<file path="config.mk">
export PLATFORM = asap7
export DESIGN_NAME = fault_recovery_ctrl
export DESIGN_NICKNAME = d
export VERILOG_FILES = /design/src/rtl/fault_recovery_ctrl.sv
export SDC_FILE = /design/constraint.sdc
export NUM_CORES = 1
export LEC_CHECK = 0
export BUFFER_PORTS_ARGS = -buffer_cell BUFx2_ASAP7_75t_R
export CAP_MARGIN = 40
export CORE_MARGIN = 0.75
export CORE_UTILIZATION = 39
export CORNER = BC
export CTS_CLUSTER_DIAMETER = 30
export DETAILED_ROUTE_END_ITERATION = 8
export PLACE_DENSITY_LB_ADDON = 0.2
export SYNTH_ARGS = -nofsm -noshare
export SYNTH_HDL_FRONTEND = slang
export SYNTH_SLANG_ARGS = --single-unit
export TNS_END_PERCENT = 50
</file>
<file path="constraint.sdc">
# times in ps, capacitances in fF
create_clock -name clk -period 240 [get_ports clk]
set_clock_uncertainty 5 [all_clocks]
set_input_delay 36 -clock clk [delete_from_list [all_inputs] [get_ports clk]]
set_output_delay 36 -clock clk [all_outputs]
set_load 0.5 [all_outputs]
</file>
<file path="src/rtl/fault_recovery_ctrl.sv">
// -----------------------------------------------------------------------------
// fault_recovery_ctrl
//   Supervisory sequencer for the fault detector protection datapath.
//   It holds the detector in reset, then powers the load with a start-up
//   blanking window. After a shutdown it waits a hold-off time and retries
//   automatically. Too many failed attempts in a row latch a lockout that only
//   an operator acknowledge can clear.
//
// Ports
//   clk            in   system clock
//   rst            in   synchronous, active-high reset
//   enable         in   level, 1 = operate the load, 0 = turn it off
//   det_shutdown   in   shutdown output of the fault detector
//   det_fault      in   fault output of the fault detector
//   clear_lockout  in   1-cycle operator acknowledge of a lockout
//   det_rstn       out  active-low reset to the fault detector
//   power_en       out  load power switch enable
//   blank          out  start-up blanking window active
//   lockout        out  latched lockout indication
//   retry_cnt      out  failed attempts since the last clean period
//   state          out  OFF=0 START=1 SETTLE=2 RUN=3 HOLDOFF=4 LOCKOUT=5
// -----------------------------------------------------------------------------
module fault_recovery_ctrl #(
    parameter int RST_CYC     = 2,
    parameter int BLANK_CYC   = 8,
    parameter int HOLDOFF_CYC = 16,
    parameter int STABLE_CYC  = 64,
    parameter int MAX_RETRY   = 3
) (
    input  logic       clk,
    input  logic       rst,
    input  logic       enable,
    input  logic       det_shutdown,
    input  logic       det_fault,
    input  logic       clear_lockout,
    output logic       det_rstn,
    output logic       power_en,
    output logic       blank,
    output logic       lockout,
    output logic [3:0] retry_cnt,
    output logic [2:0] state
);

    typedef enum logic [2:0] {
        ST_OFF     = 3'd0,
        ST_START   = 3'd1,
        ST_SETTLE  = 3'd2,
        ST_RUN     = 3'd3,
        ST_HOLDOFF = 3'd4,
        ST_LOCKOUT = 3'd5
    } state_t;

    // One shared up-counting timer, sized for the longest interval.
    localparam int MAX_A = (RST_CYC > BLANK_CYC) ? RST_CYC : BLANK_CYC;
    localparam int MAX_B = (MAX_A > HOLDOFF_CYC) ? MAX_A : HOLDOFF_CYC;
    localparam int MAX_C = (MAX_B > STABLE_CYC) ? MAX_B : STABLE_CYC;
    localparam int TW    = $clog2(MAX_C + 1);

    localparam logic [TW-1:0] RST_LAST    = TW'(RST_CYC - 1);
    localparam logic [TW-1:0] BLANK_LAST  = TW'(BLANK_CYC - 1);
    localparam logic [TW-1:0] HOLDOFF_LAST = TW'(HOLDOFF_CYC - 1);
    localparam logic [TW-1:0] STABLE_LAST = TW'(STABLE_CYC - 1);
    localparam logic [TW-1:0] TIMER_ZERO  = TW'(0);
    localparam logic [TW-1:0] TIMER_ONE   = TW'(1);
    localparam logic [3:0]    RETRY_MAX   = 4'(MAX_RETRY);

    // Moore output decode helpers, applied to the next state so the
    // registered outputs always match the state register.
    function automatic logic dec_det_rstn(input state_t s);
        return (s == ST_SETTLE) || (s == ST_RUN);
    endfunction

    function automatic logic dec_power_en(input state_t s);
        return (s == ST_SETTLE) || (s == ST_RUN);
    endfunction

    function automatic logic dec_blank(input state_t s);
        return (s == ST_SETTLE);
    endfunction

    function automatic logic dec_lockout(input state_t s);
        return (s == ST_LOCKOUT);
    endfunction

    state_t        state_r;
    state_t        state_nxt_s;
    logic [TW-1:0] timer_r;
    logic [TW-1:0] timer_nxt_s;
    logic [3:0]    retry_r;
    logic [3:0]    retry_nxt_s;
    logic          det_rstn_r;
    logic          power_en_r;
    logic          blank_r;
    logic          lockout_r;

    // Next-state, timer and retry counter computation.
    always_comb begin
        state_nxt_s = state_r;
        timer_nxt_s = timer_r + TIMER_ONE;
        retry_nxt_s = retry_r;
        if ((state_r != ST_LOCKOUT) && !enable) begin
            // Dropping enable aborts any sequence except a latched lockout.
            state_nxt_s = ST_OFF;
            timer_nxt_s = TIMER_ZERO;
            retry_nxt_s = 4'd0;
        end else begin
            case (state_r)
                ST_OFF: begin
                    // Only reachable here with enable high.
                    state_nxt_s = ST_START;
                    timer_nxt_s = TIMER_ZERO;
                end
                ST_START: begin
                    if (timer_r == RST_LAST) begin
                        state_nxt_s = ST_SETTLE;
                        timer_nxt_s = TIMER_ZERO;
                    end else begin
                        state_nxt_s = ST_START;
                    end
                end
                ST_SETTLE: begin
                    // det_fault is blanked here; only a shutdown counts.
                    if (det_shutdown) begin
                        timer_nxt_s = TIMER_ZERO;
                        if (retry_r == RETRY_MAX) begin
                            state_nxt_s = ST_LOCKOUT;
                        end else begin
                            state_nxt_s = ST_HOLDOFF;
                            retry_nxt_s = retry_r + 4'd1;
                        end
                    end else if (timer_r == BLANK_LAST) begin
                        state_nxt_s = ST_RUN;
                        timer_nxt_s = TIMER_ZERO;
                    end else begin
                        state_nxt_s = ST_SETTLE;
                    end
                end
                ST_RUN: begin
                    // A fault on the same edge as the clean-period expiry wins.
                    if (det_shutdown || det_fault) begin
                        timer_nxt_s = TIMER_ZERO;
                        if (retry_r == RETRY_MAX) begin
                            state_nxt_s = ST_LOCKOUT;
                        end else begin
                            state_nxt_s = ST_HOLDOFF;
                            retry_nxt_s = retry_r + 4'd1;
                        end
                    end else if (timer_r == STABLE_LAST) begin
                        timer_nxt_s = TIMER_ZERO;
                        retry_nxt_s = 4'd0;
                    end else begin
                        state_nxt_s = ST_RUN;
                    end
                end
                ST_HOLDOFF: begin
                    if (timer_r == HOLDOFF_LAST) begin
                        state_nxt_s = ST_START;
                        timer_nxt_s = TIMER_ZERO;
                    end else begin
                        state_nxt_s = ST_HOLDOFF;
                    end
                end
                ST_LOCKOUT: begin
                    timer_nxt_s = TIMER_ZERO;
                    if (clear_lockout) begin
                        state_nxt_s = ST_OFF;
                        retry_nxt_s = 4'd0;
                    end else begin
                        state_nxt_s = ST_LOCKOUT;
                    end
                end
                default: begin
                    state_nxt_s = ST_OFF;
                    timer_nxt_s = TIMER_ZERO;
                    retry_nxt_s = 4'd0;
                end
            endcase
        end
    end

    // State, counters and registered Moore outputs.
    always_ff @(posedge clk) begin
        if (rst) begin
            state_r    <= ST_OFF;
            timer_r    <= TIMER_ZERO;
            retry_r    <= 4'd0;
            det_rstn_r <= 1'b0;
            power_en_r <= 1'b0;
            blank_r    <= 1'b0;
            lockout_r  <= 1'b0;
        end else begin
            state_r    <= state_nxt_s;
            timer_r    <= timer_nxt_s;
            retry_r    <= retry_nxt_s;
            det_rstn_r <= dec_det_rstn(state_nxt_s);
            power_en_r <= dec_power_en(state_nxt_s);
            blank_r    <= dec_blank(state_nxt_s);
            lockout_r  <= dec_lockout(state_nxt_s);
        end
    end

    assign det_rstn  = det_rstn_r;
    assign power_en  = power_en_r;
    assign blank     = blank_r;
    assign lockout   = lockout_r;
    assign retry_cnt = retry_r;
    assign state     = state_r;

endmodule
</file>
Word-level counts from Yosys, hierarchy flattened
Cells that the tools add are included.
{"block": "op_classes", "addsub": 2, "n_eq_ne": 17, "mux": 23, "bitwise_logic": 1, "n_reduce_logical": 8}
{"cell": "$mux 7", "count": 6}
{"cell": "$pmux 7 s4", "count": 1}
{"cell": "$mux 4", "count": 5}
{"cell": "$mux 3", "count": 6}
{"cell": "$pmux 3 s6", "count": 1}
{"cell": "$pmux 4 s4", "count": 1}
{"cell": "$eq 3x2->1 const B", "count": 4}
{"cell": "$eq 3x3->1 const B", "count": 3}
{"cell": "$add 7x1->7 const B", "count": 1}
{"cell": "$eq 7x1->1 const B", "count": 1}
{"cell": "$eq 7x3->1 const B", "count": 1}
{"cell": "$eq 7x4->1 const B", "count": 1}
{"cell": "$eq 7x6->1 const B", "count": 1}
{"cell": "$ne 3x3->1 const B", "count": 2}
{"cell": "$add 4x1->4 const B", "count": 1}
{"cell": "$eq 4x2->1 const B", "count": 1}
{"cell": "$ne 2x2->1 const B", "count": 2}
{"cell": "$reduce_and 4->1", "count": 1}
{"cell": "$eq 3x1->1 const B", "count": 1}
{"cell": "$logic_not 3->1", "count": 1}
{"cell": "$reduce_or 3->1", "count": 1}
{"cell": "$logic_or 1x1->1", "count": 2}
{"cell": "$mux 1", "count": 2}
{"cell": "$mux 2", "count": 1}
{"cell": "4 further kinds", "count": 4}
{"block": "word_totals", "register_bits": 17, "input_bits": 6, "out_inout_bits": 11, "wordCells": 57}

Longest topological paths before layout
Gate-level depths: netlist of run 1.
{"block": "logic_depth", "depth_word": 7, "mapped_depth": 6, "depth_no_buf": 5}

Least setup slack after synthesis of run 1
Ideal clock, no wire load.
{"block": "synth_path", "path_type": "flip-flop to flip-flop", "from": "register timer_r[6]", "to": "register blank_r, in the netlist blank", "setup_time_ps": 14.4, "t_arrival_ps": 166.7, "required_ps": 220.6, "path_slack_ps": 53.9, "path_stages_with_launch": 6, "path_buffers": 0, "synth_period_minus_slack_ps": 186.1, "cell_sequence": "DFFHQNx1 -> NAND3x1 -> OR4x2 -> AO32x1 -> OR4x1 -> NOR3x1"}
{"block": "synth_via", "elab_chain_len": 6, "elab_cells_between_ends": 13, "cone_classes": "eq/ne (5); mux (8)"}
{"item": "start: declaration", "line_no": "87", "source": "logic [TW-1:0] timer_r;"}
{"item": "start signal: assignment", "line_no": "193", "source": "timer_r <= timer_nxt_s;"}
{"item": "$eq 7x6->1 / $eq 7x3->1 (equally long branches)", "line_no": "148, 131"}
{"item": "$mux 3 / $mux 1 (equally long branches)", "line_no": "148, 131"}
{"item": "$mux 3, on equally long branches", "line_no": "140, 123"}
{"item": "$pmux 3 s6 *", "line_no": "107", "source": "case (state_r)"}
{"item": "$mux 3 *", "line_no": "101", "source": "if ((state_r != ST_LOCKOUT) && !enable) begin"}
{"item": "$eq 3x2->1 *", "line_no": "78", "source": "return (s == ST_SETTLE);"}
{"item": "end signal: assignment", "line_no": "197", "source": "blank_r <= dec_blank(state_nxt_s);"}
{"item": "end: declaration", "line_no": "93", "source": "logic blank_r;"}
Mark *: on every way between the ends. The rest lies on a longest branch, timed or not.
A chain may end at the register's enable or synchronous reset.

Final worst setup path of run 1
Ends and elaborated chain as after synthesis.

==> results of run 1 <==
cells in the mapped netlist, drive strengths merged:
library cell and number:
AOI221 1, AOI211 1, XOR2 2, OR3 9, XNOR2 1, OR4 4
NOR2 6, NAND2 4, AOI21 2, OA211 6, OAI21 4, AND3 10
OA22 1, AO21 5, AO221 1, OAI22 1, BUF 7, OA21 7
NOR3 1, INV 14, AND4 2, AND2 14, DFFHQN 16, OR5 2
NAND3 1, AO32 5
per-layer routing:
metal	GRT usage (%)	wire, µm
M2	13.4	110
M3	13.2	141
M4	2.61	25
M5	1.42	10
M6	0	0
M7	0	0
worst min-delay path by stage:
stage	start	end	slack [ps]	cells after the start
2_1_floorplan	retry_cnt[1]$_SDFFE_PP0P_	retry_cnt[1]$_SDFFE_PP0P_	36	1
3_3_place_gp	retry_cnt[1]$_SDFFE_PP0P_	retry_cnt[1]$_SDFFE_PP0P_	38	1
3_5_place_dp	retry_cnt[1]$_SDFFE_PP0P_	retry_cnt[1]$_SDFFE_PP0P_	38	1
4_1_cts	rst	blank$_SDFF_PP0_	22	3
5_1_grt	rst	blank$_SDFF_PP0_	23	3
6_report	rst	blank$_SDFF_PP0_	22	3
worst max-delay path, cell delays in order, from the launching register on:
cell,delay (ps)
DFFHQNx1_ASAP7_75t_R,55
NAND3x1_ASAP7_75t_R,18
OR4x2_ASAP7_75t_R,38
AO32x1_ASAP7_75t_R,24
OR4x1_ASAP7_75t_R,34
NOR3x1_ASAP7_75t_R,11
layout make-up:
class / instances / area, µm² / area share (%)
multi-input cells: 90 / 9.48 / 52.7
well taps: 46 / 1.34 / 7.46
flip-flops and latches: 16 / 4.67 / 25.9
clock buffers: 4 / 0.335 / 1.86
inverters: 14 / 0.656 / 3.65
repair buffers: 20 / 1.52 / 8.43
power by group:
part	switching [mW]	internal (mW)
clock network	0.0358	0.0270
registers	0.00161	0.100
logic	0.00920	0.00895
total	0.0466	0.136
sequential cells by signal, indices dropped and copies added (netlist names):
name and flops:
timer_r 7, lockout 1, state 2, power_en 1
blank 1, retry_cnt 4
cells in the final DEF (no fill, tap or decap), drive strengths merged:
| master | count |
|---|---|
| AND2 | 14 |
| AND3 | 10 |
| AND4 | 2 |
| AO21 | 5 |
| AO221 | 1 |
| AO32 | 5 |
| AOI21 | 2 |
| AOI211 | 1 |
| AOI221 | 1 |
| BUF | 24 |
| DFFHQN | 16 |
| INV | 14 |
| NAND2 | 4 |
| NAND3 | 1 |
| NOR2 | 6 |
| NOR3 | 1 |
| OA21 | 7 |
| OA211 | 6 |
| OA22 | 1 |
| OAI21 | 4 |
| OAI22 | 1 |
| OR3 | 9 |
| OR4 | 4 |
| OR5 | 2 |
| XNOR2 | 1 |
| XOR2 | 2 |
kinds of logic (layout without fill, tap and decap cells):
logic type,count (synthesis),count (layout),share of synthesized area [%]
AND/OR/NAND/NOR,53,53,32.8
flip-flops,16,16,30.3
buffers and inverters,21,38,8.14
XOR/XNOR,3,3,3.13
AO/OA/AOI/OAI,34,34,25.7
per-stage QoR:
step / power (mW) / hold slack [ps]
floorplan: 0.120 / 35.6
global placement: 0.124 / 37.9
detailed placement: 0.124 / 38.3
CTS: 0.183 / 21.9
global route: 0.187 / 22.6
finish: 0.183 / 21.7
==> PnR_summary.wiki, run 1 <==
{| class="wikitable"
! Metric !! Value
|-
| Crit path capture || blank$_SDFF_PP0_
|-
| Starting utilization of the core area || 39.6%
|-
| Hold Crit Class || input port to flip-flop
|-
| Final #Nets || 151
|-
| Sequential-to-total area share from yosys stat || about 30%
|-
| Horiz. Die Dim || 7.78 µm
|-
| First-pass GRT wire length || 481 µm
|-
| Post-Synthesis Net Count || between 100 and 150
|-
| Count of mapped cells out of synthesis || 127
|-
| Filler-free cell count of the finished design || 190
|-
| Number of sinks on the clock net || 16
|-
| Number of placement rows || 23
|-
| Reg2reg start || timer_r[6]$_SDFF_PP0_
|-
| Worst r2r path cells || 5
|-
| Via count of the first global-routing pass || 1,149
|-
| Core region area || 38.9 µm²
|-
| Master cell of the clock root buffer || BUFx2_ASAP7_75t_R
|-
| TritonCTS clock tree || done
|-
| IO Count || 17
|-
| Clock slew seen by the registers of the worst setup and hold paths || 23 ps
|-
| Final core occ || 46.3%
|-
| Pin count of the biggest net entering global routing || 12
|-
| Routed vias || 1,233
|-
| CP Capture Type || flip-flop
|-
| DRC marker count from the first detailed-route iteration || between 40 and 50
|-
| Cell types with the largest area share after synthesis || DFFHQNx1_ASAP7_75t_R 30%, AND2x2_ASAP7_75t_R 7.4%, OR3x1_ASAP7_75t_R 5.1%
|-
| Least setup slack across all paths after layout || approximately 44 ps
|-
| Post-Syn Area || 15.4 µm²
|-
| Crit path kind || flip-flop to flip-flop
|-
| Total power density per cell area || 10,200 mW/mm²
|-
| VDD IR-drop max || 2.79 mV
|-
| Final total negative setup slack || 0 ps
|-
| Remaining number of nets flagged by the antenna check after routing || 0
|-
| Count of placed standard cells including taps || 186
|-
| Count of cell types in the netlist || 33
|-
| Overall routed net length || between 200 and 300 µm
|-
| Count of warnings emitted by yosys || 1
|-
| Crit Path Max Fanout || 5
|-
| Yosys top cell area share || 30.3%
|-
| Die Outline Area || 60.6 µm²
|-
| Max Transition Viols Final || 0
|-
| CTS Buffer Depth || 2
|-
| Drc violations || 0
|-
| Static Leak || 11.4 nW
|-
| Setup bufs post-CTS || 0
|-
| Transition at the pin with the smallest max-transition slack || 57.4 ps
|-
| Final-report hold violation count || 0
|-
| H-tree levels || 1
|-
| Worst slew margin relative to its limit || 82.1%
|-
| Detailed-route wire length per cell || 1.51 µm
|-
| Max Clock Freq || 5100 MHz
|-
| Setup slack, reg-to-reg || 44 ps
|-
| Vert. Die Dim || approximately 7.8 µm
|-
| Synth Area per Inst || 0.121 µm²
|-
| Final Critical Period || between 150 and 200 ps
|-
| Unrepaired setup endpoints after global routing || no
|-
| Final clock period utilization by the worst path || 81.6%
|-
| Total global routing track utilization || 6.31%
|-
| Synth Register Bits || 16
|-
| Clock buffer count from CTS || 3
|-
| Clock latency at the later pin of the worst-skew pair || ~34 ps
|-
| Data arrival, critical path || ~220 ps
|-
| Final count of negative-setup-slack endpoints || 0
|-
| Layout overhead on the synthesized area || 16.9%
|-
| Overall overflow remaining after global route || 0
|-
| Cells resized by post-CTS repair || 0
|-
| Cell accounting for the most synthesized area || DFFHQNx1_ASAP7_75t_R
|-
| Post-cts hold buffer count || 0
|-
| Status || finished, final reports clean
|-
| Filler Cells Inserted || 192
|-
| Proportion of layout cells with a drive suffix above 1 || 42.4%
|-
| Max-cap violation count || 0
|-
| Routability Congestion || 0.509
|-
| Port-buffer cells || 16
|-
| 1st-pass router iterations || 2
|-
| Required time of the critical path || 259 ps
|-
| Number of diodes added for antenna fixing || 0
|-
| Post-detail-place hpwl || 221 µm
|-
| Worst setup timing slack at the placement stage || 43.0 ps
|-
| Via density per instance || ~6.5
|-
| Area after detailed placement || ~18 µm²
|-
| Start point of the critical path || timer_r[6]$_SDFF_PP0_
|-
| Worst reg2reg endpoint || blank$_SDFF_PP0_
|-
| Area of all placed cells without fillers || about 18 µm²
|-
| Nature of the critical path startpoint || flip-flop
|}
No activity file was read; power rests on OpenSTA's default activity.
==> run 2, diff against run 1 <==
==> constraint.sdc (replaced) <==
# times in ps, capacitances in fF
create_clock -name clk -period 190 [get_ports clk]
set_clock_uncertainty 5 [all_clocks]
set_input_delay 28.5 -clock clk [delete_from_list [all_inputs] [get_ports clk]]
set_output_delay 28.5 -clock clk [all_outputs]
set_load 0.5 [all_outputs]
==> PnR_summary.wiki, run 2 (synthesis results as in run 1) <==
{| class="wikitable"
! Metric !! Value
|-
| VDD IR-drop max || 3.45 mV
|-
| Final count of negative-setup-slack endpoints || 0
|-
| Transition at the pin with the smallest max-transition slack || 50.2 ps
|-
| Crit Path Max Fanout || 11
|-
| Drc violations || 0
|-
| Setup bufs post-CTS || 0
|-
| H-tree levels || 1
|-
| Proportion of layout cells with a drive suffix above 1 || roughly half
|-
| Routed vias || 1,303
|-
| IO Count || 17
|-
| Most frequent standard cell in the layout excluding fill and tap cells || BUFx2_ASAP7_75t_R
|-
| Status || finished, final reports clean
|-
| Overall overflow remaining after global route || 0
|-
| Total length of routed M3 wires || ~150 µm
|-
| Area of combinational cells with multiple inputs || 9.48 µm²
|-
| Clock latency at the later pin of the worst-skew pair || 32 ps
|-
| Layout overhead on the synthesized area || 30.1%
|-
| Cells resized by post-CTS repair || 0
|-
| Number of sinks on the clock net || 16
|-
| Vert. Die Dim || 7.78 µm
|-
| Most frequent cells in the layout || 19 x BUFx2_ASAP7_75t_R, 16 x DFFHQNx1_ASAP7_75t_R, 14 x BUFx3_ASAP7_75t_R, 13 x AND2x2_ASAP7_75t_R, 12 x INVx1_ASAP7_75t_R
|-
| Clock slew seen by the registers of the worst setup and hold paths || 22 ps
|-
| Clock buffer count from CTS || 3
|-
| Remaining number of nets flagged by the antenna check after routing || 0
|-
| Hold Crit Class || input port to flip-flop
|-
| Pin count of the biggest net entering global routing || 12
|-
| Startpoint of the worst hold path || rst
|-
| Master cell of the clock root buffer || BUFx2_ASAP7_75t_R
|-
| Detailed-route wire length per cell || 1.48 µm
|-
| Routability Congestion || 0.520
|-
| Slowest library cell on the worst path || DFFHQNx1_ASAP7_75t_R
|-
| Post-detail-place hpwl || roughly 240 µm
|-
| Final #Nets || 169
|-
| Data arrival, critical path || roughly 220 ps
|-
| DRC marker count from the first detailed-route iteration || 58
|-
| Max Clock Freq || 5300 MHz
|-
| Worst hold-check slack || between 15 and 20 ps
|-
| Final core occ || roughly half
|-
| Reg2reg start || power_en$_SDFF_PP0_
|-
| Category of cells accounting for the largest share of critical-path delay || compound AO/OA/AOI/OAI gates
|-
| Required time of the critical path || 218 ps
|-
| Total power density per cell area || 11,600 mW/mm²
|-
| Number of diodes added for antenna fixing || 0
|-
| Filler Cells Inserted || 231
|-
| Final clock period utilization by the worst path || between 90% and 100%
|-
| Overall power of the completed layout || between 0.2 and 0.25 mW
|-
| List of cells traversed by the critical path || BUFx6f -> AND2x2 -> OA211x2 -> AO221x1 -> OA211x2 -> AND2x4
|-
| CTS Buffer Depth || 2
|-
| Max-cap violation count || 0
|-
| Slowest cell delay on critical path || 53 ps
|-
| Number of placement rows || 23
|-
| Count of placed standard cells including taps || 203
|-
| Filler-free cell count of the finished design || 208
|-
| M2 wire length || 124 µm
|-
| Number of flip-flops in the largest register || 7
|-
| Static Leak || 14.9 nW
|-
| Routed M4 length || 21 µm
|-
| Crit path buf inv count || 1
|-
| Starting utilization of the core area || 39.6%
|-
| Via count of the first global-routing pass || 1,265
|-
| Top reg by flops || timer_r
|-
| Nature of the critical path startpoint || flip-flop
|-
| Core region area || 38.9 µm²
|-
| Worst slew margin relative to its limit || 84.3%
|-
| Final Critical Period || around 190 ps
|-
| 1st-pass router iterations || 3
|-
| Area occupied by registers || 4.67 µm²
|-
| Crit path kind || flip-flop to flip-flop
|-
| CP dominant cell by count || OA211x2_ASAP7_75t_R
|-
| Post-cts hold buffer count || 0
|-
| Total global routing track utilization || 6.93%
|-
| CP Capture Type || flip-flop
|-
| Start point of the critical path || power_en$_SDFF_PP0_
|-
| TritonCTS clock tree || done
|-
| Die Outline Area || 60.6 µm²
|-
| Final total negative setup slack || 0 ps
|-
| Port-buffer cells || 16
|-
| Unrepaired setup endpoints after global routing || no
|-
| Max Transition Viols Final || 0
|-
| Overall routed net length || 308 µm
|-
| Horiz. Die Dim || 7.78 µm
|-
| Via density per instance || approximately 6.3
|-
| First-pass GRT wire length || roughly 520 µm
|-
| Final-report hold violation count || 0
|}
[run 2: cell types whose count changed in the layout (fill, tap and decap cells not counted)]
cell and change:
BUFx6f_ASAP7_75t_R +8, BUFx3_ASAP7_75t_R +10
[run 2: cell type report]
| type | count | share of cell area [%] |
|---|---|---|
| inverter | 14 | 3.28 |
| clock buffer | 4 | 1.67 |
| timing repair buffer | 38 | 17.8 |
| multi-input combinational | 90 | 47.3 |
| tap | 46 | 6.70 |
| sequential | 16 | 23.3 |
[run 2: where the power goes]
part / internal, mW / leakage (nW) / switching (mW) / total [mW]
registers: 0.127 / 2.64 / 0.000616 / 0.127
logic: 0.0143 / 12.1 / 0.0138 / 0.0280
clock network: 0.0341 / 0.217 / 0.0422 / 0.0762
total: 0.175 / 14.9 / 0.0566 / 0.232
[run 2: path summary, 6_finish.rpt]
kind	endpoint	slack [ps]	depth (start not counted)
hold / removal	blank$_SDFF_PP0_	16	3
setup / recovery	timer_r[5]$_SDFF_PP0_	1	6
setup reg to reg	timer_r[5]$_SDFF_PP0_	1	6
hold reg to reg	retry_cnt[1]$_SDFFE_PP0P_	39	1
[run 2: layer usage]
metal | GRT usage [%] | share of wire, %
M4 | 1.84 | 6.8
M5 | 2.53 | 4.2
M7 | 0 | 0
M6 | 0 | 0
M2 | 15.4 | 40
M3 | 13.9 | 48
[run 2: per-stage QoR]
stage / area (µm²) / setup WS (ps)
after detailed placement: 19.6 / 1.92
after global placement: 19.6 / 3.37
after floorplan: 15.4 / 3.89
final: 20.0 / 1.29
after global routing: 20.0 / 0.0469
after CTS: 19.9 / 2.08
[run 2: tightest hold or removal path: stages]
cell	delay, ps
BUFx2_ASAP7_75t_R	11
AO21x1_ASAP7_75t_R	16
NOR3x1_ASAP7_75t_R	10
==> run 3, diff against run 2 <==
--- a/config.mk
+++ b/config.mk
@@ -7,6 +7,7 @@
 export LEC_CHECK = 0
 export BUFFER_PORTS_ARGS = -buffer_cell BUFx2_ASAP7_75t_R
 export CAP_MARGIN = 40
+export CORE_ASPECT_RATIO = 1.1
 export CORE_MARGIN = 0.75
 export CORE_UTILIZATION = 39
 export CORNER = BC
==> PnR_summary.wiki, run 3 (synthesis results as in run 1) <==
{| class="wikitable"
! Metric !! Value
|-
| Post-cts hold buffer count || 0
|-
| Status || finished, final reports clean
|-
| Overall routed net length || between 200 and 300 µm
|-
| Total global routing track utilization || under 10%
|-
| Detailed-route wire length per cell || 1.40 µm
|-
| Number of sinks on the clock net || 16
|-
| Final count of negative-setup-slack endpoints || 0
|-
| Starting utilization of the core area || between 30% and 40%
|-
| Max Clock Freq || 5380 MHz
|-
| Clock latency at the later pin of the worst-skew pair || ~33 ps
|-
| TritonCTS clock tree || done
|-
| Routability Congestion || 0.517
|-
| Most frequent cells in the layout || 19 x BUFx2_ASAP7_75t_R, 18 x BUFx3_ASAP7_75t_R, 15 x DFFHQNx1_ASAP7_75t_R, 13 x AND2x2_ASAP7_75t_R, 12 x INVx1_ASAP7_75t_R
|-
| Pin count of the biggest net entering global routing || 12
|-
| Portion of total power attributed to combinational logic || 11.3%
|-
| Transition at the pin with the smallest max-transition slack || between 40 and 50 ps
|-
| DRC marker count from the first detailed-route iteration || 8
|-
| Reg2reg start || timer_r[1]$_SDFF_PP0_
|-
| Core region area || 38.5 µm²
|-
| Hold Crit Class || input port to flip-flop
|-
| Vert. Die Dim || 8.09 µm
|-
| Drc violations || 0
|-
| Unrepaired setup endpoints after global routing || no
|-
| Clock buffer count from CTS || 3
|-
| Crit Path Max Fanout || 4
|-
| Via density per instance || 6.12
|-
| Internal power || 0.174 mW
|-
| Number of flip-flops in the largest register || 7
|-
| Proportion of layout cells with a drive suffix above 1 || between 40% and 50%
|-
| Filler Cells Inserted || approximately 200
|-
| Remaining number of nets flagged by the antenna check after routing || 0
|-
| Top reg by flops || timer_r
|-
| Area of combinational cells with multiple inputs || 9.48 µm²
|-
| Startpoint of the worst hold path || rst
|-
| Cells resized by post-CTS repair || 0
|-
| Required time of the critical path || roughly 220 ps
|-
| Layout overhead on the synthesized area || 27.2%
|-
| Worst r2r path cells || 7
|-
| Final clock period utilization by the worst path || 97.8%
|-
| Max-cap violation count || 0
|-
| Final-report hold violation count || 0
|-
| Horiz. Die Dim || 7.49 µm
|-
| Final #Nets || 167
|-
| Crit path capture || timer_r[4]$_SDFF_PP0_
|-
| Worst slew margin relative to its limit || a little over four fifths
|-
| Sw frac || 24.7%
|-
| Slowest library cell on the worst path || DFFHQNx1_ASAP7_75t_R
|-
| 1st-pass router iterations || 3
|-
| IO Count || 17
|-
| H-tree levels || 1
|-
| Fraction of power consumed by the clock network || 33.3%
|-
| List of cells traversed by the critical path || BUFx3 -> NAND2x1 -> OR4x2 -> BUFx3 -> AO221x1 -> OA211x2 -> AND3x2
|-
| Crit path kind || flip-flop to flip-flop
|-
| Number of placement rows || 24
|-
| Area occupied by registers || 4.68 µm²
|-
| Worst hold-check slack || 16.7 ps
|-
| Setup bufs post-CTS || 0
|-
| Worst reg2reg endpoint || timer_r[4]$_SDFF_PP0_
|-
| Post-detail-place hpwl || roughly 240 µm
|-
| Static Leak || 13.8 nW
|-
| Data arrival, critical path || between 200 and 250 ps
|-
| Die Outline Area || approximately 61 µm²
|-
| Start point of the critical path || timer_r[1]$_SDFF_PP0_
|-
| Overall overflow remaining after global route || 0
|-
| VDD IR-drop max || 2.28 mV
|-
| CP dominant cell by count || BUFx3_ASAP7_75t_R
|-
| Routed vias || 1,273
|-
| Final total negative setup slack || 0 ps
|-
| Clock slew seen by the registers of the worst setup and hold paths || 22 ps
|-
| Via count of the first global-routing pass || 1,182
|-
| Number of diodes added for antenna fixing || 0
|-
| Slowest cell delay on critical path || 47 ps
|-
| Master cell of the clock root buffer || BUFx2_ASAP7_75t_R
|-
| Setup slack, reg-to-reg || 4 ps
|-
| Port-buffer cells || 16
|-
| First-pass GRT wire length || 511 µm
|-
| Most frequent standard cell in the layout excluding fill and tap cells || BUFx2_ASAP7_75t_R
|-
| Total power density per cell area || 11,800 mW/mm²
|-
| Nature of the critical path startpoint || flip-flop
|-
| Net Sw Power || 0.0573 mW
|-
| Final Critical Period || 186 ps
|-
| CTS Buffer Depth || 2
|-
| CP Capture Type || flip-flop
|-
| Max Transition Viols Final || 0
|-
| Part of the power in registers || 55.4%
|}
[run 3: changes by cell type in the layout (fill, tap and decap cells not counted), sizes merged]
cell	previous run	this run
BUF	42	40
[run 3: power groups by stage]
stage / Sequential [mW] / Combinational [mW] / Clock, mW
2_1_floorplan: 0.132 / 0.0191 / 0
3_3_place_gp: 0.134 / 0.0261 / 0
3_5_place_dp: 0.134 / 0.0260 / 0
4_1_cts: 0.128 / 0.0261 / 0.0780
5_1_grt: 0.129 / 0.0273 / 0.0818
6_report: 0.128 / 0.0262 / 0.0771
[run 3: area by class of cell]
type	count	area share [%]
clock buffer	4	1.71
multi-input combinational	90	48.4
timing repair buffer	36	15.5
sequential	16	23.9
tap	48	7.15
inverter	14	3.35
[run 3: how the worst min path moves through the flow]
stage,slack [ps],cells past startpoint,to
4_1_cts,16,3,blank$_SDFF_PP0_
2_1_floorplan,36,2,blank$_SDFF_PP0_
6_report,17,3,blank$_SDFF_PP0_
5_1_grt,17,3,blank$_SDFF_PP0_
3_3_place_gp,37,1,retry_cnt[1]$_SDFFE_PP0P_
3_5_place_dp,38,1,retry_cnt[1]$_SDFFE_PP0P_
[run 3: layer usage]
layer / track usage (%) / vias up / wire (µm)
M1: - / 521 / -
M2: 14.6 / 666 / 121
M3: 12.8 / 72 / 141
M4: 1.70 / 14 / 18
M5: 2.16 / 0 / 10
M6: 0 / 0 / 0
M7: 0 / - / 0
[run 3: critical path, delay by kind of cell, from the launching register on]
| family | cells | cell delay [ps] |
|---|---|---|
| and+or+nand+nor | 3 | 53 |
| buffers and inverters | 2 | 34 |
| DFF | 1 | 47 |
| AOI/OAI and AO/OA | 2 | 47 |
[run 3: through the flow]
step	power, mW	cells	utilization (%)	setup slack, ps	instance area (µm²)
after floorplan	0.151	127	-	3.89	15.4
after global placement	0.160	204	50.0	1.89	19.2
after detailed placement	0.160	204	50.0	3.03	19.2
after CTS	0.233	208	50.8	3.51	19.6
after global routing	0.238	208	50.9	0.506	19.6
final	0.232	208	50.9	4.24	19.6
